--- src/rtl/ebus_diag_seq_if.sv ---
`default_nettype none
// ============================================================================
// Module   : ebus_diag_seq_if
// Brief    : Request/response and EBUS diag-cycle signal bundle for ebus_diag_seq.
// Revision : 1.0 - initial release
// ============================================================================
interface ebus_diag_seq_if;
    logic        req_valid;
    logic        req_ready;
    logic        req_write;
    logic [6:0]  req_func;
    logic [35:0] req_data;
    logic        rsp_valid;
    logic        rsp_ready;
    logic        rsp_write;
    logic [35:0] rsp_data;
    logic [35:0] ebus_data;
    logic [6:0]  ebus_ds;
    logic        ebus_diag_strobe;
    logic        ebus_diag_read;
    logic        drv_driving;
    logic [35:0] drv_data;

    // Sequencer side
    modport slave (
        input  req_valid, req_write, req_func, req_data, rsp_ready, ebus_data,
        output req_ready, rsp_valid, rsp_write, rsp_data,
               ebus_ds, ebus_diag_strobe, ebus_diag_read, drv_driving, drv_data
    );

    // Requester / EBUS side
    modport master (
        output req_valid, req_write, req_func, req_data, rsp_ready, ebus_data,
        input  req_ready, rsp_valid, rsp_write, rsp_data,
               ebus_ds, ebus_diag_strobe, ebus_diag_read, drv_driving, drv_data
    );
endinterface
`default_nettype wire

--- src/rtl/ebus_diag_seq.sv ---
`default_nettype none
// ============================================================================
// Module   : ebus_diag_seq
// Brief    : Front-end EBUS diag-cycle sequencer: turns single read/write
//            requests into timed select/strobe/sample cycles on EBUS.
// Revision : 1.0 - initial release
// ============================================================================
module ebus_diag_seq #(
    parameter int SETUP_CYC     = 2,
    parameter int STROBE_CYC    = 3,
    parameter int HOLD_CYC      = 1,
    parameter int READ_WAIT_CYC = 4
) (
    input  wire logic      clk,
    input  wire logic      reset,
    ebus_diag_seq_if.slave bus
);

    localparam logic [2:0] S_IDLE   = 3'd0;
    localparam logic [2:0] S_SETUP  = 3'd1;
    localparam logic [2:0] S_STROBE = 3'd2;
    localparam logic [2:0] S_HOLD   = 3'd3;
    localparam logic [2:0] S_RDWAIT = 3'd4;

    localparam logic [3:0] c_SETUP_LD  = 4'(SETUP_CYC - 1);
    localparam logic [3:0] c_STROBE_LD = 4'(STROBE_CYC - 1);
    localparam logic [3:0] c_HOLD_LD   = 4'(HOLD_CYC - 1);
    localparam logic [3:0] c_RDWAIT_LD = 4'(READ_WAIT_CYC - 1);

    logic [2:0]  r_state;
    logic [3:0]  r_cnt;
    logic [6:0]  r_func;
    logic        r_write;
    logic [35:0] r_data;
    logic        r_rsp_valid;
    logic        r_rsp_write;
    logic [35:0] r_rsp_data;

    logic [2:0]  w_state_nxt;
    logic [3:0]  w_cnt_nxt;
    logic        w_req_ready;
    logic        w_accept;
    logic        w_rsp_set;
    logic [6:0]  w_ds;
    logic        w_strobe;
    logic        w_diag_read;
    logic        w_driving;
    logic [35:0] w_drv_data;

    // Gated by reset so nothing is accepted while reset is held.
    assign w_req_ready = ~reset & (r_state == S_IDLE) & ~r_rsp_valid;
    assign w_accept    = bus.req_valid & w_req_ready;

    // State register
    always_ff @(posedge clk) begin
        if (reset) begin
            r_state <= S_IDLE;
            r_cnt   <= 4'd0;
        end else begin
            r_state <= w_state_nxt;
            r_cnt   <= w_cnt_nxt;
        end
    end

    // Next-state: every state is loaded with N-1 and left when cnt reaches 0
    always_comb begin
        w_state_nxt = r_state;
        w_cnt_nxt   = (r_cnt == 4'd0) ? 4'd0 : r_cnt - 4'd1;
        w_rsp_set   = 1'b0;
        case (r_state)
            S_IDLE: begin
                if (w_accept) begin
                    w_state_nxt = S_SETUP;
                    w_cnt_nxt   = c_SETUP_LD;
                end
            end
            S_SETUP: begin
                if (r_cnt == 4'd0) begin
                    if (r_write) begin
                        w_state_nxt = S_STROBE;
                        w_cnt_nxt   = c_STROBE_LD;
                    end else begin
                        w_state_nxt = S_RDWAIT;
                        w_cnt_nxt   = c_RDWAIT_LD;
                    end
                end
            end
            S_STROBE: begin
                if (r_cnt == 4'd0) begin
                    w_state_nxt = S_HOLD;
                    w_cnt_nxt   = c_HOLD_LD;
                end
            end
            S_HOLD, S_RDWAIT: begin
                if (r_cnt == 4'd0) begin
                    w_state_nxt = S_IDLE;
                    w_cnt_nxt   = 4'd0;
                    w_rsp_set   = 1'b1;
                end
            end
            default: begin
                w_state_nxt = S_IDLE;
                w_cnt_nxt   = 4'd0;
            end
        endcase
    end

    // Outputs: select and data are held constant from SETUP through HOLD
    always_comb begin
        w_ds        = 7'd0;
        w_strobe    = 1'b0;
        w_diag_read = 1'b0;
        w_driving   = 1'b0;
        w_drv_data  = 36'd0;
        case (r_state)
            S_SETUP, S_STROBE, S_HOLD: begin
                w_ds        = r_func;
                w_strobe    = (r_state == S_STROBE);
                w_diag_read = ~r_write;
                w_driving   = r_write;
                w_drv_data  = r_write ? r_data : 36'd0;
            end
            S_RDWAIT: begin
                w_ds        = r_func;
                w_diag_read = 1'b1;
            end
            default: ;
        endcase
    end

    // Request latch and response holding registers
    always_ff @(posedge clk) begin
        if (reset) begin
            r_func      <= 7'd0;
            r_write     <= 1'b0;
            r_data      <= 36'd0;
            r_rsp_valid <= 1'b0;
            r_rsp_write <= 1'b0;
            r_rsp_data  <= 36'd0;
        end else begin
            if (w_accept) begin
                r_func  <= bus.req_func;
                r_write <= bus.req_write;
                r_data  <= bus.req_data;
            end
            if (w_rsp_set) begin
                r_rsp_valid <= 1'b1;
                r_rsp_write <= r_write;
                r_rsp_data  <= r_write ? 36'd0 : bus.ebus_data;
            end else if (r_rsp_valid && bus.rsp_ready) begin
                r_rsp_valid <= 1'b0;
            end
        end
    end

    assign bus.req_ready        = w_req_ready;
    assign bus.rsp_valid        = r_rsp_valid;
    assign bus.rsp_write        = r_rsp_write;
    assign bus.rsp_data         = r_rsp_data;
    assign bus.ebus_ds          = w_ds;
    assign bus.ebus_diag_strobe = w_strobe;
    assign bus.ebus_diag_read   = w_diag_read;
    assign bus.drv_driving      = w_driving;
    assign bus.drv_data         = w_drv_data;

endmodule
`default_nettype wire

--- src/flat_wrapper.sv ---
// flat-port wrapper written by rule: the top's interface ports become plain ports
module ebus_diag_seq_flat 
#(
    parameter int SETUP_CYC     = 2,
    parameter int STROBE_CYC    = 3,
    parameter int HOLD_CYC      = 1,
    parameter int READ_WAIT_CYC = 4
)
  (clk, reset, bus_req_valid, bus_req_write, bus_req_func, bus_req_data, bus_rsp_ready, bus_ebus_data, bus_req_ready, bus_rsp_valid, bus_rsp_write, bus_rsp_data, bus_ebus_ds, bus_ebus_diag_strobe, bus_ebus_diag_read, bus_drv_driving, bus_drv_data);
  ebus_diag_seq_if bus_i ();
  input  wire logic clk;
  input  wire logic reset;
  input wire logic [$bits(bus_i.req_valid)-1:0] bus_req_valid;
  input wire logic [$bits(bus_i.req_write)-1:0] bus_req_write;
  input wire logic [$bits(bus_i.req_func)-1:0] bus_req_func;
  input wire logic [$bits(bus_i.req_data)-1:0] bus_req_data;
  input wire logic [$bits(bus_i.rsp_ready)-1:0] bus_rsp_ready;
  input wire logic [$bits(bus_i.ebus_data)-1:0] bus_ebus_data;
  output wire logic [$bits(bus_i.req_ready)-1:0] bus_req_ready;
  output wire logic [$bits(bus_i.rsp_valid)-1:0] bus_rsp_valid;
  output wire logic [$bits(bus_i.rsp_write)-1:0] bus_rsp_write;
  output wire logic [$bits(bus_i.rsp_data)-1:0] bus_rsp_data;
  output wire logic [$bits(bus_i.ebus_ds)-1:0] bus_ebus_ds;
  output wire logic [$bits(bus_i.ebus_diag_strobe)-1:0] bus_ebus_diag_strobe;
  output wire logic [$bits(bus_i.ebus_diag_read)-1:0] bus_ebus_diag_read;
  output wire logic [$bits(bus_i.drv_driving)-1:0] bus_drv_driving;
  output wire logic [$bits(bus_i.drv_data)-1:0] bus_drv_data;
  assign bus_i.req_valid = bus_req_valid;
  assign bus_i.req_write = bus_req_write;
  assign bus_i.req_func = bus_req_func;
  assign bus_i.req_data = bus_req_data;
  assign bus_i.rsp_ready = bus_rsp_ready;
  assign bus_i.ebus_data = bus_ebus_data;
  assign bus_req_ready = bus_i.req_ready;
  assign bus_rsp_valid = bus_i.rsp_valid;
  assign bus_rsp_write = bus_i.rsp_write;
  assign bus_rsp_data = bus_i.rsp_data;
  assign bus_ebus_ds = bus_i.ebus_ds;
  assign bus_ebus_diag_strobe = bus_i.ebus_diag_strobe;
  assign bus_ebus_diag_read = bus_i.ebus_diag_read;
  assign bus_drv_driving = bus_i.drv_driving;
  assign bus_drv_data = bus_i.drv_data;
  ebus_diag_seq #(.SETUP_CYC(SETUP_CYC), .STROBE_CYC(STROBE_CYC), .HOLD_CYC(HOLD_CYC), .READ_WAIT_CYC(READ_WAIT_CYC)) u_core (.clk(clk), .reset(reset), .bus(bus_i));
endmodule
--- config.mk ---
export PLATFORM = ihp-sg13g2
export DESIGN_NAME = ebus_diag_seq_flat
export DESIGN_NICKNAME = d
export VERILOG_FILES = /design/src/rtl/ebus_diag_seq_if.sv /design/src/rtl/ebus_diag_seq.sv /design/src/flat_wrapper.sv
export SDC_FILE = /design/constraint.sdc
export NUM_CORES = 1
export LEC_CHECK = 0
export ABC_CLOCK_PERIOD_IN_PS = 2300
export BUFFER_PORTS_ARGS = -buffer_cell sg13g2_buf_2
export CAP_MARGIN = 10
export CORE_MARGIN = 18
export CORE_UTILIZATION = 56
export CTS_CLUSTER_DIAMETER = 80
export CTS_CLUSTER_SIZE = 8
export DETAILED_ROUTE_END_ITERATION = 7
export PLACE_DENSITY = 0.95
export REMOVE_ABC_BUFFERS = 1
export SETUP_SLACK_MARGIN = 0.4
export SYNTH_ARGS = -nofsm -noshare
export SYNTH_HDL_FRONTEND = slang
export SYNTH_SLANG_ARGS = --single-unit
--- constraint.sdc ---
create_clock -name clk -period 2.3 [get_ports clk]
set_clock_uncertainty 0.05 [all_clocks]
set_input_delay 0 -clock clk [delete_from_list [all_inputs] [get_ports clk]]
set_output_delay 0 -clock clk [all_outputs]
set_load 0.05 [all_outputs]
Word-level counts from Yosys, hierarchy flattened
Cells that the tools add are included.

Register bits after elaboration: 89. Input port bits: 84. Output and inout port bits: 85.

Add/subtract/negate cells: 1. Equal/unequal tests: 8. Mux-type cells: 23. Bitwise logic cells: 6. Reductions and logical operators: 9.

Operators by type and width (number): 36-bit 2-to-1 mux (3); 4-bit 2-to-1 mux (4); 3-bit 2-to-1 mux (5); 3-bit one-hot mux with 4 select lines (1); 4-bit one-hot mux with 3 select lines (1); 2-bit by 1-bit != test with 1-bit output, second input constant (4); 1-bit 2-to-1 mux (7); 7-bit 2-to-1 mux (1); 3-bit by 2-bit equality test with 1-bit output, second input constant (2); 3-bit OR reduction (2); 4-bit logical NOT (1); 4-bit AND reduction (1); 4-bit OR reduction (1); 4-bit by 1-bit subtractor with 4-bit output, second input constant (1); 1-bit bitwise AND (3); 3-bit by 1-bit equality test with 1-bit output, second input constant (1); 3-bit equality test, second input constant (1); 3-bit logical NOT (1); 1-bit NOT (3); 1-bit one-hot mux with 2 select lines (1); 2-bit nonzero test (1); 2-bit OR reduction (1); 1-bit logical AND (1).

Longest topological paths before layout
Gate-level depths: netlist of the first run.

Depth in word-level cells: 6. Mapped depth: 7.

Least setup slack after synthesis of the first run
No wires, ideal clock.

Kind: register to output. Start: reg u_core.r_state[0]. End: out bus_drv_data[26]. Arrival time: 1.149 ns. Data required time: 2.250 ns. Slack: 1.101 ns. Cell stages (with the launch flop): 7. Path buffers: 3. Cells stage by stage: dfrbpq_1 buf_16 nor2_2 nor3_1 buf_1 buf_1 and2_1.

Longest elaborated chain between the ends: 3.

Ends and longest elaborated chain: start: declaration (line ebus_diag_seq.sv:30) `logic [2:0] r_state;`; start signal: assignment (line ebus_diag_seq.sv:60) `r_state <= w_state_nxt;`; 3-bit by 1-bit equality test with 1-bit output / 3-bit by 2-bit equality test with 1-bit output (equally long branches) (line ebus_diag_seq.sv:115) `case (r_state)`; 3-bit OR reduction (*) (line ebus_diag_seq.sv:115); 36-bit 2-to-1 mux (*) (line ebus_diag_seq.sv:115); end: declaration (line flat_wrapper.sv:27) `output wire logic [$bits(bus_i.drv_data)-1:0] bus_drv_data;`.

Mark *: on every way between the ends. The rest lies on a longest branch, timed or not.

Final worst setup path of the first run
Start: reg u_core.r_state[1]. End: out bus_drv_data[25].

Same word-level chain as after synthesis.

==> results.md, run 1 <==
- Fillers: 470
- Hold_sp: bus_req_valid
- 1st-pass router iterations: 5
- CTS Buf Count: 17
- R2R cell count: 6
- Cell Pwr Density: 313 nW/µm²
- Std cell rows: 31
- Final Non-Filler Cells: approximately 860
- Internal power: 2.92 mW
- Warnings from Yosys: 1
- I/O Buffers: 168
- Grt Metal2 use: 0.372
- Mux share of post-synthesis cell area: 0
- TritonCTS Sinks: 89
- Grt total ovfl: 0
- Chip height: 157 µm
- Nets: 937
- Share of cells above drive strength 1: 0.225
- Post-DP HPWL: 16,000 µm
- RR Endpoint: u_core.bus.rsp_data[12]
- Worst-Margin Slew: 0.330 ns
- DRC errors left: 0
- Metal2 wire length: 12,400 µm
- Worst-Skew Late Latency: ~0.34 ns
- Cell taking the most area after synthesis: dfrbpq_1
- Pins Over Slew Limit: 0
- Clk pin slew, worst setup/hold paths: 0.04 ns
- Core area: 14,100 µm²
- Vias/cell: 6.05
- Prevailing post-synth register cell: dfrbpq_1
- Initial antenna violation count: 0
- Compound-gate portion of the synthesized area: 0.151
- Crit. End Element: output port
- Area occupied by multi-input gates: 3020 µm²
- H-tree depth: 4
- Yosys cell types: 27
- Tot GR Track Use: 0.137
- Simple-gate share of the synthesized area: 0.214
- Clock root buffer: buf_4
- Final WL: 24,700 µm
- Final Wtd Congestion: 0.577
- Tap cells: 0
- Area of the die: about 25,000 µm²
- Final worst path period need: 1.75 ns
- Post-Syn Area per Cell: 17.2 µm²
- Commonest non-fill, non-tap cell in the layout: buf_2
- Pleak: 250 nW
- Final hold violation count: 0
- Commonest cells after routing, fill and taps aside: buf_2, nand2_1, dfrbpq_1, tiehi, a21oi_1
- Crit path required time: about 2.3 ns
- Comb power frac: 0.147
- Antenna diodes: 0
- Worst Hold Path EP: u_core.r_cnt[0]
- Post-synthesis sequential element count: 89
- Sw frac: 0.210
- Final setup viols: 0
- Number of global-route vias before repair: 4,996
- Startpoint types: register
- # IOs: 169
- Min-Delay Path Class: primary input to register
- Pin count of the biggest net entering global routing: 17
- Post-synthesis xor/xnor area fraction: 0.00177
- Worst r2r src: u_core.r_state[2]
- Fmax: 0.570 GHz
- Layout overhead on the synthesized area: 44.1%
- Post-Syn Area: 8200 µm²
- Most Crowded Layer GR: Metal2
- Length of routed Metal3 wiring: 9950 µm
- Worst EP arrival: 1.70 ns
- Metal3 Track Usage GR: 0.187
- Switch Pwr: 0.778 mW
- Worst VDD drop: 4000 µV
- Slew HR: 0.869
- Clk pwr share: 0.256
- Dpl cells: 751
- Die width: 157 µm
- Pins over their fanout limit: 1
- Violated checks: fanout limit
- Initial Util: 0.581
- DRT antenna net count: 0
- Top-area cell type share of the netlist area: 0.532
- Max clock buf depth: 2
- Sequential area share after synthesis: 0.532
- Initial DRC count: between 400 and 500
- Kind of critical path: register to output port
- Metal4 usage: 0.0108
- Max FO, Critical Path: 8
- Syn Inst Count: 478
- RSZ-0062 raised after global routing: false
- Hold path depth: 4
- Sequential Power Share: 0.597
- Max-cap violations: 0
- Combinational family with the most area after synthesis: simple AND/OR/NAND/NOR gates
- Area contributors post-synth: dfrbpq_1, a21oi_1, nand2_1
- Fin crit share: 0.762
- Run status: complete, but fails checks
- Wire length on Metal4: 2340 µm
- Wire per inst: 28.8 µm
- Register Area: 4360 µm²
- CTS tree: built
- First-pass GRT wire length: 37,300 µm
- Final setup TNS: 0 ns
- Reg2Reg Setup Slack: 0.56 ns
- Routed via count: 5,193
## through the flow
stage          worst slack (ns)   util  cell area, µm²  power, mW  hold slack, ns
2_1_floorplan            -0.102      -            8050       2.45         0.00272
3_3_place_gp              0.789  0.711           10000       2.63           0.121
3_5_place_dp              0.744  0.711           10000       2.65           0.126
4_1_cts                   0.532  0.837           11800       3.66         0.00526
5_1_grt                   0.408  0.837           11800       3.82         0.00482
6_report                  0.547  0.837           11800       3.70          0.0163
## cell type report
cell class,instances,area share
Clock inverter,7,0.00322
Tie cell,89,0.0546
Clock buffer,17,0.0331
Timing Repair Buffer,315,0.282
Inverter,6,0.00276
Multi-Input combinational cell,335,0.255
Sequential cell,89,0.369
## logic make-up (layout without fill, tap and decap cells)
family | Yosys count | in the layout
xor+xnor | 1 | 1
other cells | 1 | 89
flops | 89 | 89
buf+inv | 53 | 345
compound gates | 135 | 135
simple gates | 199 | 199
## registers in the layout (all words and copies together), names as in the netlist
signal / count
u_core.bus.rsp_write: 1
u_core.r_data: 36
u_core.r_state: 3
u_core.r_write: 1
u_core.r_func: 7
u_core.bus.rsp_data: 36
u_core.bus.rsp_valid: 1
u_core.r_cnt: 4
## worst max path at each step
stage,from,endpoint,slack [ns],cells after the start
global route,u_core.r_state[1],bus_drv_data[33],0.41,8
detailed placement,u_core.r_state[0],bus_drv_data[33],0.74,8
global placement,u_core.r_state[2],u_core.r_data[12],0.79,7
floorplan,u_core.r_write,bus_drv_data[0],-0.10,3
finish,u_core.r_state[1],bus_drv_data[25],0.55,8
CTS,u_core.r_state[1],bus_drv_data[33],0.53,8
## routing by layer
layer	part of all wire	up-vias
Metal2	0.50	2411
Metal4	0.095	9
Metal3	0.40	392
Metal5	0.0012	-
Metal1	-	2381
## critical path, cell delays in order, from the launching register on
cell      delay [ns]
dfrbpq_1        0.20
buf_1           0.16
nor2_2          0.11
nor3_2          0.16
buf_2           0.16
buf_1           0.13
buf_1           0.16
and2_1          0.14
buf_2           0.15
## power groups by stage
stage               clock, mW  combinational, mW  sequential [mW]
finish                  0.946              0.545             2.21
global route             1.01              0.589             2.21
detailed placement          0              0.424             2.23
global placement            0              0.406             2.23
CTS                     0.939              0.513             2.21
floorplan                   0              0.213             2.24
## cells in the mapped netlist (2+ instances only)
library cell  number
buf_8             18
buf_2              9
nand2_1           92
buf_16             3
buf_1             13
nand3b_1           2
and2_1            47
dfrbpq_1          89
nor2b_1            4
nor2_1             4
nand4_1           36
a22oi_1            3
nand3_1            3
a21oi_1           86
o21ai_1           44
buf_4              3
nor4_2             3
nor3_1             4
inv_1              6
a221oi_1           2
## what timing repair did
item | 4_1_cts | 5_1_grt
hold buffers | 82 | 0
hold endpoints to repair | 83 | 0
resized for setup | 1 | 1
setup endpoints to repair | 8 | 8
setup buffers | 0 | 1
pin swaps | 0 | 1
Power figures use the tool's default switching activity.
==> run 2, diff against run 1 <==
--- a/config.mk
+++ b/config.mk
@@ -5,15 +5,15 @@
 export SDC_FILE = /design/constraint.sdc
 export NUM_CORES = 1
 export LEC_CHECK = 0
-export ABC_CLOCK_PERIOD_IN_PS = 2300
+export ABC_CLOCK_PERIOD_IN_PS = 1670
 export BUFFER_PORTS_ARGS = -buffer_cell sg13g2_buf_2
 export CAP_MARGIN = 10
 export CORE_MARGIN = 18
-export CORE_UTILIZATION = 56
+export CORE_UTILIZATION = 52
 export CTS_CLUSTER_DIAMETER = 80
 export CTS_CLUSTER_SIZE = 8
 export DETAILED_ROUTE_END_ITERATION = 7
-export PLACE_DENSITY = 0.95
+export PLACE_DENSITY = 0.93
 export REMOVE_ABC_BUFFERS = 1
 export SETUP_SLACK_MARGIN = 0.4
 export SYNTH_ARGS = -nofsm -noshare
==> constraint.sdc (replaced) <==
create_clock -name clk -period 1.67 [get_ports clk]
set_clock_uncertainty 0.05 [all_clocks]
set_input_delay 0 -clock clk [delete_from_list [all_inputs] [get_ports clk]]
set_output_delay 0 -clock clk [all_outputs]
set_load 0.05 [all_outputs]
==> results.md, run 2 (synthesis results as in run 1) <==
- Run status: complete, but fails checks
- Violated checks: fanout limit
- 1st-pass router iterations: 5
- Std cell rows: 32
- Wire per inst: around 31 µm
- Tap cells: 0
- Core area: around 15,000 µm²
- WP buf/inv: 2
- Initial DRC count: between 700 and 800
- Fmax: 0.775 GHz
- Vias/cell: approximately 6.1
- Final Wtd Congestion: 0.594
- Metal2 wire length: around 14,000 µm
- Number of global-route vias before repair: 5,066
- DRC errors left: 0
- Routed via count: between 5,000 and 6,000
- CP cell instances: nor4_2, buf_4, buf_2, nand4_1, a21oi_1
- Initial Util: 0.541
- Antenna diodes: 0
- Sw frac: 0.218
- Pleak: 286 nW
- TritonCTS Sinks: 89
- H-tree depth: 4
- Final WL: approximately 28,000 µm
- First-pass GRT wire length: 38,500 µm
- CP delay by family, top: simple AND/OR/NAND/NOR gates
- Nets: 973
- Sequential Power Share: 0.576
- Clk pin slew, worst setup/hold paths: 0.04 ns
- Internal power: 4.14 mW
- CTS Buf Count: 17
- Max clock buf depth: 2
- Crit path required time: roughly 1.8 ns
- Pins Over Slew Limit: 0
- Max-cap violations: 0
- Pin count of the biggest net entering global routing: 17
- Crit. End Element: register
- Final setup viols: 0
- Worst EP arrival: about 1.4 ns
- Grt total ovfl: 0
- Slew HR: 0.906
- Layout overhead on the synthesized area: 58.3%
- RSZ-0062 raised after global routing: true
- Kind of critical path: register to register
- Fin crit share: 0.772
- Comb power frac: 0.176
- Wire length on Metal4: a little under 3000 µm
- Worst-Skew Late Latency: 0.34 ns
- Startpoint types: register
- I/O Buffers: 168
- Post-DP HPWL: 16,600 µm
- Final hold violation count: 0
- Chip height: 162 µm
- Fillers: 436
- Dpl ws: between 0.15 and 0.2 ns
- Die width: between 150 and 200 µm
- Switch Pwr: 1.15 mW
- Final WS setup: 0.380 ns
- CTS tree: built
- Tot GR Track Use: 0.132
- Total power draw: 5.29 mW
- Share of cells above drive strength 1: 0.293
- Area of the die: 26,100 µm²
- Initial antenna violation count: 0
- Worst-Margin Slew: 0.236 ns
- Pins over their fanout limit: 1
- Clk pwr share: 0.248
- Delay of the slowest critical-path stage: 0.25 ns
- Worst VDD drop: between 8000 and 9000 µV
- Commonest non-fill, non-tap cell in the layout: buf_2
- DRT antenna net count: 0
- Min-Delay Path Class: primary input to register
- Length of routed Metal3 wiring: 11,600 µm
- Commonest cells after routing, fill and taps aside: buf_2, tiehi, nand2_1
- Cell Pwr Density: roughly 400 nW/µm²
- # IOs: 169
- Final worst path period need: 1.29 ns
- Clock root buffer: buf_4
- Critical-path top delay cell: dfrbpq_1
- Max FO, Critical Path: 8
## run 2: cell count changes in the layout (fill, tap and decap cells not counted), sizes merged
cell,before,now
buf,250,286
## run 2: worst paths after layout
| kind | start | endpoint | slack (ns) | depth (start not counted) |
|---|---|---|---|---|
| setup / recovery | u_core.r_cnt[0] | u_core.bus.rsp_data[17] | 0.38 | 5 |
| hold / removal | bus_req_valid | u_core.r_state[0] | 0.03 | 4 |
| setup reg to reg | u_core.r_cnt[0] | u_core.bus.rsp_data[17] | 0.38 | 5 |
| hold reg to reg | u_core.r_data[24] | u_core.r_data[24] | 0.25 | 2 |
## run 2: repair_timing
action                                 in CTS  in global routing
setup endpoints to repair                 127                127
endpoints found under the hold margin      84                  0
setup buffers                              11                 26
pin swaps                                  15                 20
gates resized for setup                    91                 69
hold buffers                               82                  0
## run 2: area by class of cell
cell class	instances	area, µm²	area share
clock buffers	17	392	0.0302
clock inverters	7	38.1	0.00293
repair buffers	351	4450	0.342
multi-input cells	335	3060	0.236
flip-flops and latches	89	4370	0.336
inverters	6	34.5	0.00266
tie cells	89	646	0.0497
## run 2: power by group through the flow
stage               logic [mW]  registers [mW]  clock network [mW]
global route             0.990            3.05                1.40
floorplan                0.293            3.09                   0
detailed placement       0.603            3.08                   0
CTS                      0.756            3.05                1.30
global placement         0.577            3.07                   0
finish                   0.929            3.05                1.31
## run 2: worst min-delay path, stage by stage
cell	delay, ns
buf_2	0.06
nor2b_1	0.11
a221oi_1	0.17
nor4_2	0.05
## run 2: through the flow
stage                     utilization  std cells  hold WS (ns)  TNS (ns)  instance area (µm²)
final                           0.857        894        0.0347         0                13000
after global placement          0.665        751         0.122         0                10100
after detailed placement        0.665        751         0.127         0                10100
after global routing            0.857        894        0.0352         0                13000
after floorplan                     -        519       0.00272    -32.02                 8050
after CTS                       0.823        868        0.0105         0                12500
## run 2: layer usage
metal   GRT usage  part of all wire  up-vias
Metal1          -                 -     2454
Metal2      0.343              0.48     2543
Metal3      0.192              0.41      431
Metal4     0.0134              0.10       19
Metal5          0            0.0020        -
